==> src/rtl/fetch_pkg.sv <==
// Shared constants and FSM state type for the fetch front end.
package fetch_pkg;

  localparam logic [31:0]     NOP_INSTR       = 32'hD503201F;
  localparam int unsigned     INSTR_BYTES_DEF = 4;

  typedef enum logic [0:0] {
    FS_RUN  = 1'b0,
    FS_PEND = 1'b1
  } fetch_state_e;

endpackage

==> src/rtl/fetch_redirect_hold.sv <==
// Parks a redirect target that arrives while the front end is frozen.
// The PEND state bit lives here alongside the target register.
module fetch_redirect_hold
  import fetch_pkg::*;
#(
  parameter int unsigned XLEN = 64
) (
  input  logic            clk,
  input  logic            Reset,
  input  logic            capture,
  input  logic            resume,
  input  logic [XLEN-1:0] capture_target,
  output logic            pending,
  output logic [XLEN-1:0] target
);

  fetch_state_e    state_q, state_d;
  logic [XLEN-1:0] target_q, target_d;

  // State and target register
  always_ff @(posedge clk) begin
    if (Reset) begin
      state_q  <= FS_RUN;
      target_q <= '0;
    end else begin
      state_q  <= state_d;
      target_q <= target_d;
    end
  end

  // Next-state logic; a newer redirect never overwrites a parked one
  always_comb begin
    state_d  = state_q;
    target_d = target_q;
    case (state_q)
      FS_RUN: begin
        if (capture) begin
          state_d  = FS_PEND;
          target_d = capture_target;
        end
      end
      FS_PEND: begin
        if (resume) state_d = FS_RUN;
      end
      default: state_d = FS_RUN;
    endcase
  end

  assign pending = (state_q == FS_PEND);
  assign target  = target_q;

endmodule

==> src/rtl/fetch_next_pc.sv <==
// Next-PC mux and IF/ID pipeline register for the fetch front end.
// Optional redirect counter enabled by defining FETCH_STATS_EN.
module fetch_next_pc
  import fetch_pkg::*;
#(
  parameter int unsigned     XLEN        = 64,
  parameter logic [XLEN-1:0] RESET_PC    = '0,
  parameter int unsigned     INSTR_BYTES = INSTR_BYTES_DEF
) (
  input  logic            clk,
  input  logic            Reset,
  input  logic [XLEN-1:0] PC,
  input  logic [31:0]     Instr,
  input  logic            Stall,
  input  logic            BrTaken,
  input  logic [XLEN-1:0] BrTarget,
  output logic [XLEN-1:0] NextPC,
  output logic            PCStall,
  output logic [XLEN-1:0] IFID_PC,
  output logic [31:0]     IFID_Instr,
  output logic            IFID_Valid
`ifdef FETCH_STATS_EN
  ,
  output logic [31:0]     RedirectCount
`endif
);

  logic            pending;
  logic [XLEN-1:0] pend_target;
  logic            redirect_c;
  logic            capture_c;
  logic            resume_c;

  assign capture_c = Stall && BrTaken && !pending;
  assign resume_c  = pending && !Stall;

  fetch_redirect_hold #(
    .XLEN (XLEN)
  ) u_hold (
    .clk            (clk),
    .Reset          (Reset),
    .capture        (capture_c),
    .resume         (resume_c),
    .capture_target (BrTarget),
    .pending        (pending),
    .target         (pend_target)
  );

  // Next-PC mux; a parked redirect is older than any new BrTaken
  always_comb begin
    NextPC     = PC + XLEN'(INSTR_BYTES);
    PCStall    = 1'b0;
    redirect_c = 1'b0;
    if (Reset) begin
      NextPC = RESET_PC;
    end else begin
      PCStall = Stall;
      if (!Stall) begin
        if (pending) begin
          NextPC     = pend_target;
          redirect_c = 1'b1;
        end else if (BrTaken) begin
          NextPC     = BrTarget;
          redirect_c = 1'b1;
        end
      end
    end
  end

  // IF/ID register; a redirect squashes the slot into a bubble
  always_ff @(posedge clk) begin
    if (Reset) begin
      IFID_PC    <= '0;
      IFID_Instr <= NOP_INSTR;
      IFID_Valid <= 1'b0;
    end else if (!Stall) begin
      IFID_PC    <= PC;
      IFID_Instr <= redirect_c ? NOP_INSTR : Instr;
      IFID_Valid <= !redirect_c;
    end
  end

`ifdef FETCH_STATS_EN
  // Saturating count of applied redirects
  always_ff @(posedge clk) begin
    if (Reset) begin
      RedirectCount <= '0;
    end else if (redirect_c && (RedirectCount != 32'hFFFF_FFFF)) begin
      RedirectCount <= RedirectCount + 32'd1;
    end
  end
`endif

endmodule

==> config.mk <==
export PLATFORM = asap7
export DESIGN_NAME = fetch_next_pc
export DESIGN_NICKNAME = d
export VERILOG_FILES = /design/src/rtl/fetch_pkg.sv /design/src/rtl/fetch_redirect_hold.sv /design/src/rtl/fetch_next_pc.sv
export SDC_FILE = /design/constraint.sdc
export NUM_CORES = 1
export LEC_CHECK = 0
export ABC_AREA = 1
export BUFFER_PORTS_ARGS = -buffer_cell BUFx2_ASAP7_75t_R
export CORE_ASPECT_RATIO = 0.7
export CORE_MARGIN = 2
export CORE_UTILIZATION = 55
export CORNER = WC
export CTS_CLUSTER_DIAMETER = 5
export DETAILED_ROUTE_END_ITERATION = 8
export PLACE_DENSITY = 0.83
export SLEW_MARGIN = 40
export SYNTH_ARGS = -nofsm -noshare
export SYNTH_HDL_FRONTEND = slang
export SYNTH_SLANG_ARGS = --single-unit
==> constraint.sdc <==
# times in ps, capacitances in fF
create_clock -name clk -period 500 [get_ports clk]
set_input_delay 50 -clock clk [delete_from_list [all_inputs] [get_ports clk]]
set_output_delay 50 -clock clk [all_outputs]
set_load 1 [all_outputs]
Word-level counts from Yosys, hierarchy flattened

Index checks and enable logic that the tools add are counted.

Add/sub/neg operators: 1
Mux-type cells: 13
Bitwise gates (word level): 1
Reduce and logical (&&, ||, !) cells: 7

Operator list:

| operator                                       | number |
|---|---|
| two-way mux 64 bit                             | 4 |
| adder 64 x 3 -> 64 bit (second input constant) | 1 |
| two-way mux 32 bit                             | 1 |
| two-way mux 1 bit                              | 7 |
| logical AND 1 bit                              | 3 |
| logical NOT 1 bit                              | 3 |
| case mux 1 bit (2 select lines)                | 1 |
| AND reduction 2 bit                            | 1 |
| inverter 1 bit                                 | 1 |

Register bits: 162
Input port bits: 164
Output and inout bits: 162
Logic and storage cells: 27

Logic depth before layout (Yosys ltp)

Gate-level depths: netlist of run 1.

Depth in word-level cells: 5
Gate-level depth with buffers: 10
Gate-level depth less buffers: 9

Modules after synthesis

A second synthesis of run 1 with hierarchy kept.

Cells, all modules: 1449
Area total of the unflattened synthesis: 172.744 µm²

Modules (own cells, without submodules):

| module              | instances | cells an instance | area each (µm²) | sequential area each (µm²) |
|---|---|---|---|---|
| fetch_next_pc       | 1         | 1023              | 117.967         | 28.285 |
| fetch_redirect_hold | 1         | 426               | 54.777          | 18.954 |

Worst setup path before layout of run 1

OpenSTA, ideal clock, no wires.

Kind: register -> output
Start point: register u_hold.state_q (netlist: u_hold.pending)
End point: output NextPC[16]
Arrival time: 336.3 ps
Required time: 450.0 ps
Path slack: 113.7 ps
Stages on the path, launching flop included: 7
Buffers on the path: 3
Path through: DFFHQNx1 -> INVx1 -> BUFx2 -> BUFx2 -> AO22x1 -> AO32x1 -> BUFx2

Cells in the longest elaborated chain, start to end: 3

RTL lines:

| item                   | RTL line                  | source |
|---|---|---|
| from (decl)            | fetch_redirect_hold.sv:17 | `fetch_state_e state_q, state_d;` |
| from (signal assigned) | fetch_redirect_hold.sv:26 | `state_q <= state_d;` |
| two-way mux 64 bit     | fetch_next_pc.sv:59       | `if (pending) begin` |
| two-way mux 64 bit     | fetch_next_pc.sv:58       | `if (!Stall) begin` |
| two-way mux 64 bit     | fetch_next_pc.sv:54       | `if (Reset) begin` |
| to (decl)              | fetch_next_pc.sv:17       | `output logic [XLEN-1:0] NextPC,` |

No other way between the ends.

Final worst setup path of run 1

Start point: register u_hold.state_q (netlist: u_hold.pending)
End point: output NextPC[0]

The elaborated chain is that of the path after synthesis.

==> results of run 1 <==
==> registers in the layout (all words and copies together) (netlist names) <==
register	cells
IFID_Instr	32
IFID_PC	64
u_hold.target	64
IFID_Valid	1
u_hold.pending	1
==> layout by cell type, fill, tap and decap left out, types with 12 or more instances in the layout <==
master	instances
BUFx10	17
NAND3x1	13
AO22x2	17
NAND2x2	15
NAND3x2	22
NAND2x1	201
BUFx12f	12
AND2x2	24
OA21x2	154
BUFx6f	13
OR4x1	59
INVx1	207
AO32x1	26
BUFx2	470
OA211x2	64
AO22x1	40
NOR2x1	148
DFFHQNx1	162
BUFx3	70
OAI21x1	29
OR3x1	19
AOI21x1	38
==> cell families after synthesis <==
logic type | Yosys count
DFF | 162
xor gates and xnor gates | 17
buffers and inverters | 401
AOI/OAI and AO/OA | 397
and+or+nand+nor | 518
==> per-layer routing <==
metal / up-vias / wire length, um / GRT usage, %
M4: 260 / 956 / 8.29
M1: 5663 / - / -
M5: 2 / 305 / 4.55
M3: 1403 / 2430 / 25.5
M2: 7866 / 1680 / 27.6
M6: 0 / 0 / 0
M7: - / 0 / 0
==> what timing repair did <==
action	CTS	global route
pin swaps	15	26
hold endpoints to repair	158	0
endpoints found under the setup margin	64	64
gates cloned	6	3
gates resized for setup	136	33
setup buffers	22	2
hold buffers	178	0
==> power by group <==
part / leakage, nW / internal [mW] / switching [mW]
combinational: 1930 / 0.120 / 0.117
clock: 118 / 0.178 / 0.126
sequential: 458 / 0.325 / 0.00558
total: 2510 / 0.622 / 0.248
==> layout make-up <==
class | instances | area, sq um | share of cell area [%]
sequential | 162 | 47.2 | 22.0
inverter | 215 | 9.64 | 4.49
multi-input combinational | 933 | 102 | 47.5
timing repair inverter | 1 | 0.0729 | 0.0340
tap | 106 | 3.09 | 1.44
clock inverter | 6 | 1.01 | 0.469
clock buffer | 26 | 5.29 | 2.47
timing repair buffer | 572 | 46.4 | 21.6
==> worst paths after layout <==
| path | startpoint | to |
|---|---|---|
| max reg2reg | u_hold.pending | IFID_Instr[30] |
| min | PC[1] | IFID_PC[1] |
| max | u_hold.pending | NextPC[0] |
| min reg2reg | IFID_Instr[20] | IFID_Instr[20] |
==> worst max-delay path, stage by stage, from the launching register on <==
cell,delay [ps]
DFFHQNx1,82
BUFx6f,38
AO21x2,61
BUFx6f,42
AND2x6,40
AO32x1,51
BUFx3,32
==> metrics by stage <==
| stage | cells | setup slack (ps) | power (mW) |
|---|---|---|---|
| 6_report | 2021 | -32.3 | 0.873 |
| 5_1_grt | 2021 | -45.8 | 0.893 |
| 4_1_cts | 2014 | -29.3 | 0.865 |
| 3_5_place_dp | 1776 | 19.0 | 0.534 |
| 3_3_place_gp | 1776 | 22.1 | 0.533 |
| 2_1_floorplan | 1495 | 114 | 0.480 |
==> results.py, run 1 <==
metrics = {
    "status": {
        "status": "complete, but fails checks",
        "violations": "setup timing",
    },
    "cells_and_area": {
        "fin_util_pct": 71.9,
        "diodes": 0,
        "syn_to_final_growth_pct": 27.3,
        "fin_nets": 2066,
        "drive_above_1_share_pct": 49.2,
        "fill_cells": 1393,
        "final_area_sq_um": 215,
    },
    "critical_path": {
        "ff2ff_setup_slack_ps": 21,
        "start_kind": "flop",
        "end_kind": "output port",
        "crit_type": "flop to output port",
        "cp.arrival_ps": 482,
        "reg2regPathDepth": 8,
        "cp_max_fo": 7,
        "required_ps": 450,
    },
    "synth": {
        "synth_top_cell_by_area": "DFFHQNx1",
        "synth_most_common_cell": "INVx1",
        "synth-seq-cells": 162,
        "synth_top_area_share_pct": 28.0,
        "synthFlopType": "DFFHQNx1",
        "synthTopCellsByCount": "INVx1 (213), NAND2x1 (205), BUFx2 (181)",
        "yosys_warnings": 1,
        "synthArstFlopShare_pct": 0,
        "synth_cell_type_count": 34,
        "postSynthCellCount": 1495,
        "yosysSeqAreaShare_pct": 28.0,
        "synth-xor-area-share_pct": 1.62,
        "synth_fa_ha_area_share_pct": 0,
        "syn_avg_cell_area_sq_um": 0.113,
        "synth_simple_gate_area_share_pct": 29.5,
        "syn-num-nets": 1659,
        "syn-cell-area_sq_um": 168,
        "synth_comb_area_leader": "simple AND/OR/NAND/NOR gates",
        "synth.area.top_cells": "DFFHQNx1 (28%), NAND2x1 (11%), OA21x2 (9.3%), BUFx2 (7.8%), NOR2x1 (7.7%)",
        "synth_compound_area_share_pct": 27.1,
    },
    "die": {
        "fp.dieW_um": 24.9,
        "die_area_sq_um": 465,
        "initial_core_util_pct": 56.5,
        "core_area_sq_um": 298,
        "io_pins": 326,
        "rows": 53,
        "fp.dieH_um": 18.6,
    },
    "drt": {
        "post-route-drc-count": 0,
        "drtPass1Iterations": 4,
        "vias": 15200,
        "routed_via_density": 7.52,
        "postRouteAntennaNets": 0,
        "drt_iter0_drc": 380,
        "drt-total-wl_um": 5370,
        "wl_per_cell_um": 2.66,
    },
    "clock_tree": {
        "cts-root-buf": "BUFx4",
        "clk_pin_slew_ps": 25,
        "numCtsBuffers": 17,
        "clock_latency_ps": 130,
        "cts_tree": "built",
        "cts_sinks": 162,
        "h-tree-depth": 4,
        "clock_path_buffers": 2,
    },
    "sta": {
        "setup_tns_ps": -1254,
        "hold_viol_final": 0,
        "finalSetupViolCount": 64,
        "rsz0062_at_grt": "yes",
        "fin_crit_sh_pct": 106,
        "fin_worst_skew_ps": 6.80,
        "worst_pin_slew_ps": 192,
        "whs_ps": 8.84,
        "fin_ws_ps": -32.3,
        "relSlewSlack_pct": 40.1,
        "max_freq_mhz": 1880,
        "drv_slew": 0,
        "finalCriticalPeriod_ps": 532,
    },
    "global_routing": {
        "grt_pass1_vias": 14000,
        "grt_first_pass_wirelength_um": 7830,
        "grt_overflow": 0,
        "grt_max_degree": 65,
        "grt_usage_pct": 13.4,
    },
    "pwr": {
        "p_per_area_mw_per_mm2": 4070,
        "power_leakage_nw": 2510,
        "ir_drop_mv": 2.23,
    },
    "placement": {
        "io_buffers": 325,
        "gp_congestion": 0.649,
        "place_area_sq_um": 185,
        "hpwl_um": 3950,
    },
    "worst_hold_path": {
        "min_path_type": "primary input to flop",
        "worstHoldPathCells": 4,
    },
    "job": {
        "drv_cap": 0,
    },
}
Power figures use the tool's default switching activity.
==> run 2, diff against run 1 <==
ABC_AREA = unset   (was 1)
==> run 2 against run 1 <==
Compared with the run above: the flow still finishes with violations (setup timing); routed wire length is 4.1% lower; flip-flop and latch count stayed put; register-to-register slack worse by 3 ps.
==> results.py, run 2 <==
metrics = {
    "status": {
        "status": "complete, but fails checks",
        "violations": "setup timing",
    },
    "sta": {
        "hold_viol_final": 0,
        "max_freq_mhz": 1740,
        "rsz0062_at_grt": "yes",
        "relSlewSlack_pct": 45.5,
        "whs_ps": 7.11,
        "worst_pin_slew_ps": 174,
        "fin_worst_skew_ps": 8.93,
        "finalSetupViolCount": 64,
        "fin_crit_sh_pct": 115,
        "finalCriticalPeriod_ps": 573,
        "drv_slew": 0,
        "fin_ws_ps": -73.3,
    },
    "cells_and_area": {
        "final_common_cell": "BUFx2",
        "fin_nets": 1848,
        "layout_common_cells": "BUFx2 (548), INVx1 (178), DFFHQNx1 (161)",
        "diodes": 0,
        "syn_to_final_growth_pct": 24.4,
        "fin_util_pct": 69.8,
        "drive_above_1_share_pct": 56.2,
        "final_area_sq_um": 191,
    },
    "global_routing": {
        "grt_usage_pct": 13.5,
        "grt_pass1_vias": 12300,
        "grt_max_degree": 80,
        "grt_first_pass_wirelength_um": 7340,
        "grt_overflow": 0,
    },
    "die": {
        "rows": 51,
        "fp.dieW_um": 24.0,
        "fp.dieH_um": 18.0,
        "io_pins": 326,
        "core_area_sq_um": 274,
        "initial_core_util_pct": 56.1,
        "die_area_sq_um": 431,
    },
    "synth": {
        "synthTopCellsByCount": "BUFx2 (249), INVx1 (181), DFFHQNx1 (162)",
        "yosys_warnings": 1,
        "synth-seq-cells": 162,
        "yosysSeqAreaShare_pct": 30.8,
        "synth_cell_type_count": 39,
        "synth_most_common_cell": "BUFx2",
        "synthFlopType": "DFFHQNx1",
        "syn-cell-area_sq_um": 154,
        "synth.area.top_cells": "DFFHQNx1 (31%), BUFx2 (12%), OA211x2 (9.7%), INVx1 (5.2%), AO21x1 (4.0%)",
        "postSynthCellCount": 1322,
        "synth_top_cell_by_area": "DFFHQNx1",
        "synth_top_area_share_pct": 30.8,
        "syn-num-nets": 1486,
        "synthArstFlopShare_pct": 0,
        "syn_avg_cell_area_sq_um": 0.116,
    },
    "clock_tree": {
        "h-tree-depth": 4,
        "numCtsBuffers": 17,
        "clk_pin_slew_ps": 26,
        "cts-root-buf": "BUFx4",
        "clock_path_buffers": 2,
        "clock_latency_ps": 129,
        "cts_sinks": 162,
        "cts_tree": "built",
    },
    "placement": {
        "gp_congestion": 0.613,
        "io_buffers": 325,
        "place_area_sq_um": 165,
        "hpwl_um": 3600,
    },
    "drt": {
        "drtPass1Iterations": 4,
        "drt_iter0_drc": 452,
        "routed_via_density": 7.98,
        "postRouteAntennaNets": 0,
        "post-route-drc-count": 0,
        "drt-total-wl_um": 5150,
        "vias": 14400,
        "wl_per_cell_um": 2.86,
    },
    "critical_path": {
        "ff2ff_setup_slack_ps": 18,
        "crit_chain": "BUFx5, AND3x1, AO21x1, AO22x1, AND2x2, BUFx2",
        "cp.arrival_ps": 523,
        "start_kind": "flop",
        "crit_type": "flop to output port",
        "required_ps": 450,
        "slowest_stage": "DFFHQNx3",
        "cp_max_fo": 30,
        "end_kind": "output port",
        "max_stage_delay_ps": 128,
    },
    "pwr": {
        "p_per_area_mw_per_mm2": 4300,
        "switching_share_pct": 29.0,
        "switching_power_uw": 238,
        "ir_drop_mv": 2.14,
        "power.share.clock_pct": 33.4,
        "power.internal_uw": 581,
        "combPwrFrac_pct": 26.2,
        "power_leakage_nw": 2350,
        "total_power_uw": 822,
        "p_seq_share_pct": 40.4,
    },
    "job": {
        "drv_cap": 0,
    },
    "worst_hold_path": {
        "min_path_type": "primary input to flop",
    },
}
-- run 2: cell count changes in the layout (fill, tap and decap cells not counted), moves of 64 or more --
| cell | before | now |
|---|---|---|
| OA21x2 | 154 | 20 |
| NOR2x1 | 148 | 23 |
| NAND2x1 | 201 | 42 |
| OA211x2 | 64 | 128 |
| AND3x1 | 5 | 70 |
| BUFx2 | 470 | 548 |
-- run 2: area by class of cell --
type | instances | area, sq um
clock buffer | 19 | 3.88
clock inverter | 13 | 2.45
fill | 1361 | 82.7
inverter | 181 | 8.03
multi-input combinational | 713 | 78.6
sequential | 162 | 47.3
tap | 102 | 2.97
timing repair buffer | 609 | 47.7
-- run 2: logic make-up (layout without fill, tap and decap cells) --
logic type,after synthesis,in the layout,share of synthesized area [%]
compound gates,329,329,24.6
xor+xnor,44,44,4.69
buf+inv,448,822,18.3
flops,162,162,30.8
simple gates,339,340,21.6
-- run 2: final timing paths --
check / start / to / cells after the start
worst max-delay path: u_hold.pending / NextPC[17] / 6
worst min-delay path: Instr[16] / IFID_Instr[16] / 5
worst max register to register: u_hold.pending / u_hold.target[18] / 7
worst min register to register: IFID_Instr[1] / IFID_Instr[1] / 1
-- run 2: timing repair --
| item | in CTS | in global routing |
|---|---|---|
| endpoints found under the setup margin | 77 | 64 |
| setup buffers | 8 | 6 |
| hold endpoints to repair | 96 | 9 |
| cloned | 4 | 1 |
| hold buffers | 200 | 9 |
| pin swaps | 8 | 13 |
| resized for setup | 43 | 26 |
-- run 2: stage by stage --
stage,setup TNS (ps),worst slack (ps),cells
floorplan,0,78.6,1322
global placement,0,8.18,1533
detailed placement,0,6.40,1535
CTS,-2571,-65.7,1779
global route,-3807,-83.8,1799
finish,-3048,-73.3,1799
-- run 2: power by group through the flow --
stage | clock network (mW) | registers [mW] | logic [mW]
floorplan | 0 | 0.341 | 0.133
global placement | 0 | 0.341 | 0.176
detailed placement | 0 | 0.341 | 0.178
CTS | 0.275 | 0.332 | 0.206
global route | 0.285 | 0.333 | 0.223
finish | 0.274 | 0.332 | 0.215
-- run 2: layer usage --
| metal | wire [um] | share of wire, % | vias up | track usage (%) |
|---|---|---|---|---|
| M1 | - | - | 5173 | - |
| M2 | 1780 | 35 | 7371 | 31.2 |
| M3 | 2250 | 44 | 1562 | 24.5 |
| M4 | 863 | 17 | 252 | 6.61 |
| M5 | 256 | 5.0 | 6 | 4.24 |
| M6 | 3 | 0.058 | 0 | 0 |
| M7 | 0 | 0 | - | 0 |
-- run 2: worst max-delay path, delay by kind of cell, from the launching register on --
kind            cells  cell delay (ps)
compound gates      2               80
buf+inv             2              105
flops               1              128
simple gates        2               68
==> run 3, diff against run 2 <==
TNS_END_PERCENT = 1   (was unset)
==> run 3 against run 2 <==
Compared with the run above: the run still ends with setup timing unresolved; largest power group unchanged; sequential share of layout area increased by 0.29 points; global-route usage decreased by 0.11 points; design area decreased by 1.2%; non-clock buffer count decreased by 15; critical endpoint unchanged.
==> results.py, run 3 (synthesis results as in run 2) <==
metrics = {
    "worst_hold_path": {
        "min_path_type": "primary input to flop",
    },
    "pwr": {
        "switching_power_uw": 238,
        "p_seq_share_pct": 40.6,
        "combPwrFrac_pct": 25.7,
        "power.share.clock_pct": 33.7,
        "power.internal_uw": 577,
        "ir_drop_mv": 2.24,
        "p_per_area_mw_per_mm2": 4330,
        "power_leakage_nw": 2300,
        "switching_share_pct": 29.1,
    },
    "sta": {
        "max_freq_mhz": 1750,
        "fin_worst_skew_ps": 9.37,
        "fin_crit_sh_pct": 114,
        "fin_ws_ps": -70.3,
        "drv_slew": 0,
        "rsz0062_at_grt": "yes",
        "relSlewSlack_pct": 44.5,
        "worst_pin_slew_ps": 178,
        "whs_ps": 6.05,
        "finalSetupViolCount": 64,
        "hold_viol_final": 0,
        "finalCriticalPeriod_ps": 570,
    },
    "die": {
        "initial_core_util_pct": 56.1,
        "io_pins": 326,
        "die_area_sq_um": 431,
        "core_area_sq_um": 274,
        "rows": 51,
        "fp.dieW_um": 24.0,
        "fp.dieH_um": 18.0,
    },
    "placement": {
        "dp_cells": 1535,
        "hpwl_um": 3600,
        "place_area_sq_um": 165,
        "io_buffers": 325,
        "gp_congestion": 0.613,
    },
    "critical_path": {
        "end_kind": "output port",
        "required_ps": 450,
        "start_kind": "flop",
        "crit_type": "flop to output port",
        "cp.arrival_ps": 520,
        "cp_max_fo": 30,
    },
    "global_routing": {
        "grt_usage_pct": 13.4,
        "grt_first_pass_wirelength_um": 7300,
        "grt_max_degree": 80,
        "grt_overflow": 0,
        "grt_pass1_vias": 12300,
    },
    "clock_tree": {
        "cts_sinks": 162,
        "h-tree-depth": 4,
        "clk_pin_slew_ps": 28,
        "cts_tree": "built",
        "cts-root-buf": "BUFx4",
        "clock_latency_ps": 129,
        "clock_path_buffers": 2,
        "numCtsBuffers": 17,
    },
    "status": {
        "status": "complete, but fails checks",
        "violations": "setup timing",
    },
    "cells_and_area": {
        "instances_no_fill": 1783,
        "drive_above_1_share_pct": 56.0,
        "final_area_sq_um": 189,
        "diodes": 0,
        "syn_to_final_growth_pct": 22.9,
        "final_common_cell": "BUFx2",
        "fin_nets": 1832,
        "layout_common_cells": "BUFx2 (547), INVx1 (178), DFFHQNx1 (161)",
    },
    "drt": {
        "post-route-drc-count": 0,
        "postRouteAntennaNets": 0,
        "wl_per_cell_um": 2.85,
        "drt-total-wl_um": 5080,
        "vias": 14300,
        "drt_iter0_drc": 448,
        "routed_via_density": 8.02,
        "drtPass1Iterations": 5,
    },
    "job": {
        "drv_cap": 0,
    },
}
==> run 3: power by group through the flow <==
| stage | clock [mW] | sequential, mW | combinational [mW] |
|---|---|---|---|
| finish | 0.275 | 0.332 | 0.210 |
| global route | 0.285 | 0.333 | 0.218 |
| CTS | 0.275 | 0.332 | 0.204 |
| detailed placement | 0 | 0.341 | 0.178 |
| global placement | 0 | 0.341 | 0.176 |
| floorplan | 0 | 0.341 | 0.133 |
==> run 3: per-stage QoR <==
step                setup slack [ps]  total power [mW]  TNS, ps  util, %
floorplan                       78.6             0.474        0        -
global placement                8.18             0.517        0     60.1
detailed placement              6.40             0.520        0     60.3
CTS                            -66.9             0.810    -2567     68.4
global route                   -82.1             0.835    -3914     69.0
finish                         -70.3             0.817    -3078     69.0
==> run 3: critical path: stages (launching register included) <==
cell,delay (ps)
DFFHQNx3,127
BUFx5,73
AND3x1,38
AO21x1,39
AO22x1,41
AND2x2,30
BUFx2,32
==> run 3: layout make-up <==
type | count | area, sq um
Inverter | 181 | 8.03
Fill cell | 1371 | 84.9
Clock buffer | 19 | 3.88
Sequential cell | 162 | 47.3
Multi-Input combinational cell | 712 | 78.6
Timing Repair Buffer | 594 | 45.6
Tap cell | 102 | 2.97
Clock inverter | 13 | 2.45
==> run 3: final timing paths <==
check	cells after the start	start	slack (ps)	to
max	6	u_hold.pending	-70	NextPC[17]
min	5	Instr[16]	6	IFID_Instr[16]
max reg2reg	6	u_hold.pending	28	IFID_Instr[17]
min reg2reg	1	IFID_Instr[1]	78	IFID_Instr[1]
==> run 3: timing repair <==
| item | 4_1_cts | 5_1_grt |
|---|---|---|
| hold buffers | 200 | 6 |
| endpoints found under the hold margin | 96 | 6 |
| setup buffers | 2 | 4 |
| resized for setup | 39 | 17 |
| pin swaps | 18 | 18 |
| endpoints found under the setup margin | 77 | 64 |
==> run 3: routing by layer <==
metal | wire length [um] | share of wire (%) | vias to the layer above | GRT usage [%]
M1 | - | - | 5140 | -
M2 | 1740 | 34 | 7381 | 30.7
M3 | 2230 | 44 | 1524 | 24.5
M4 | 856 | 17 | 257 | 6.52
M5 | 263 | 5.2 | 6 | 4.29
M6 | 1 | 0.020 | 0 | 0
M7 | 0 | 0 | - | 0
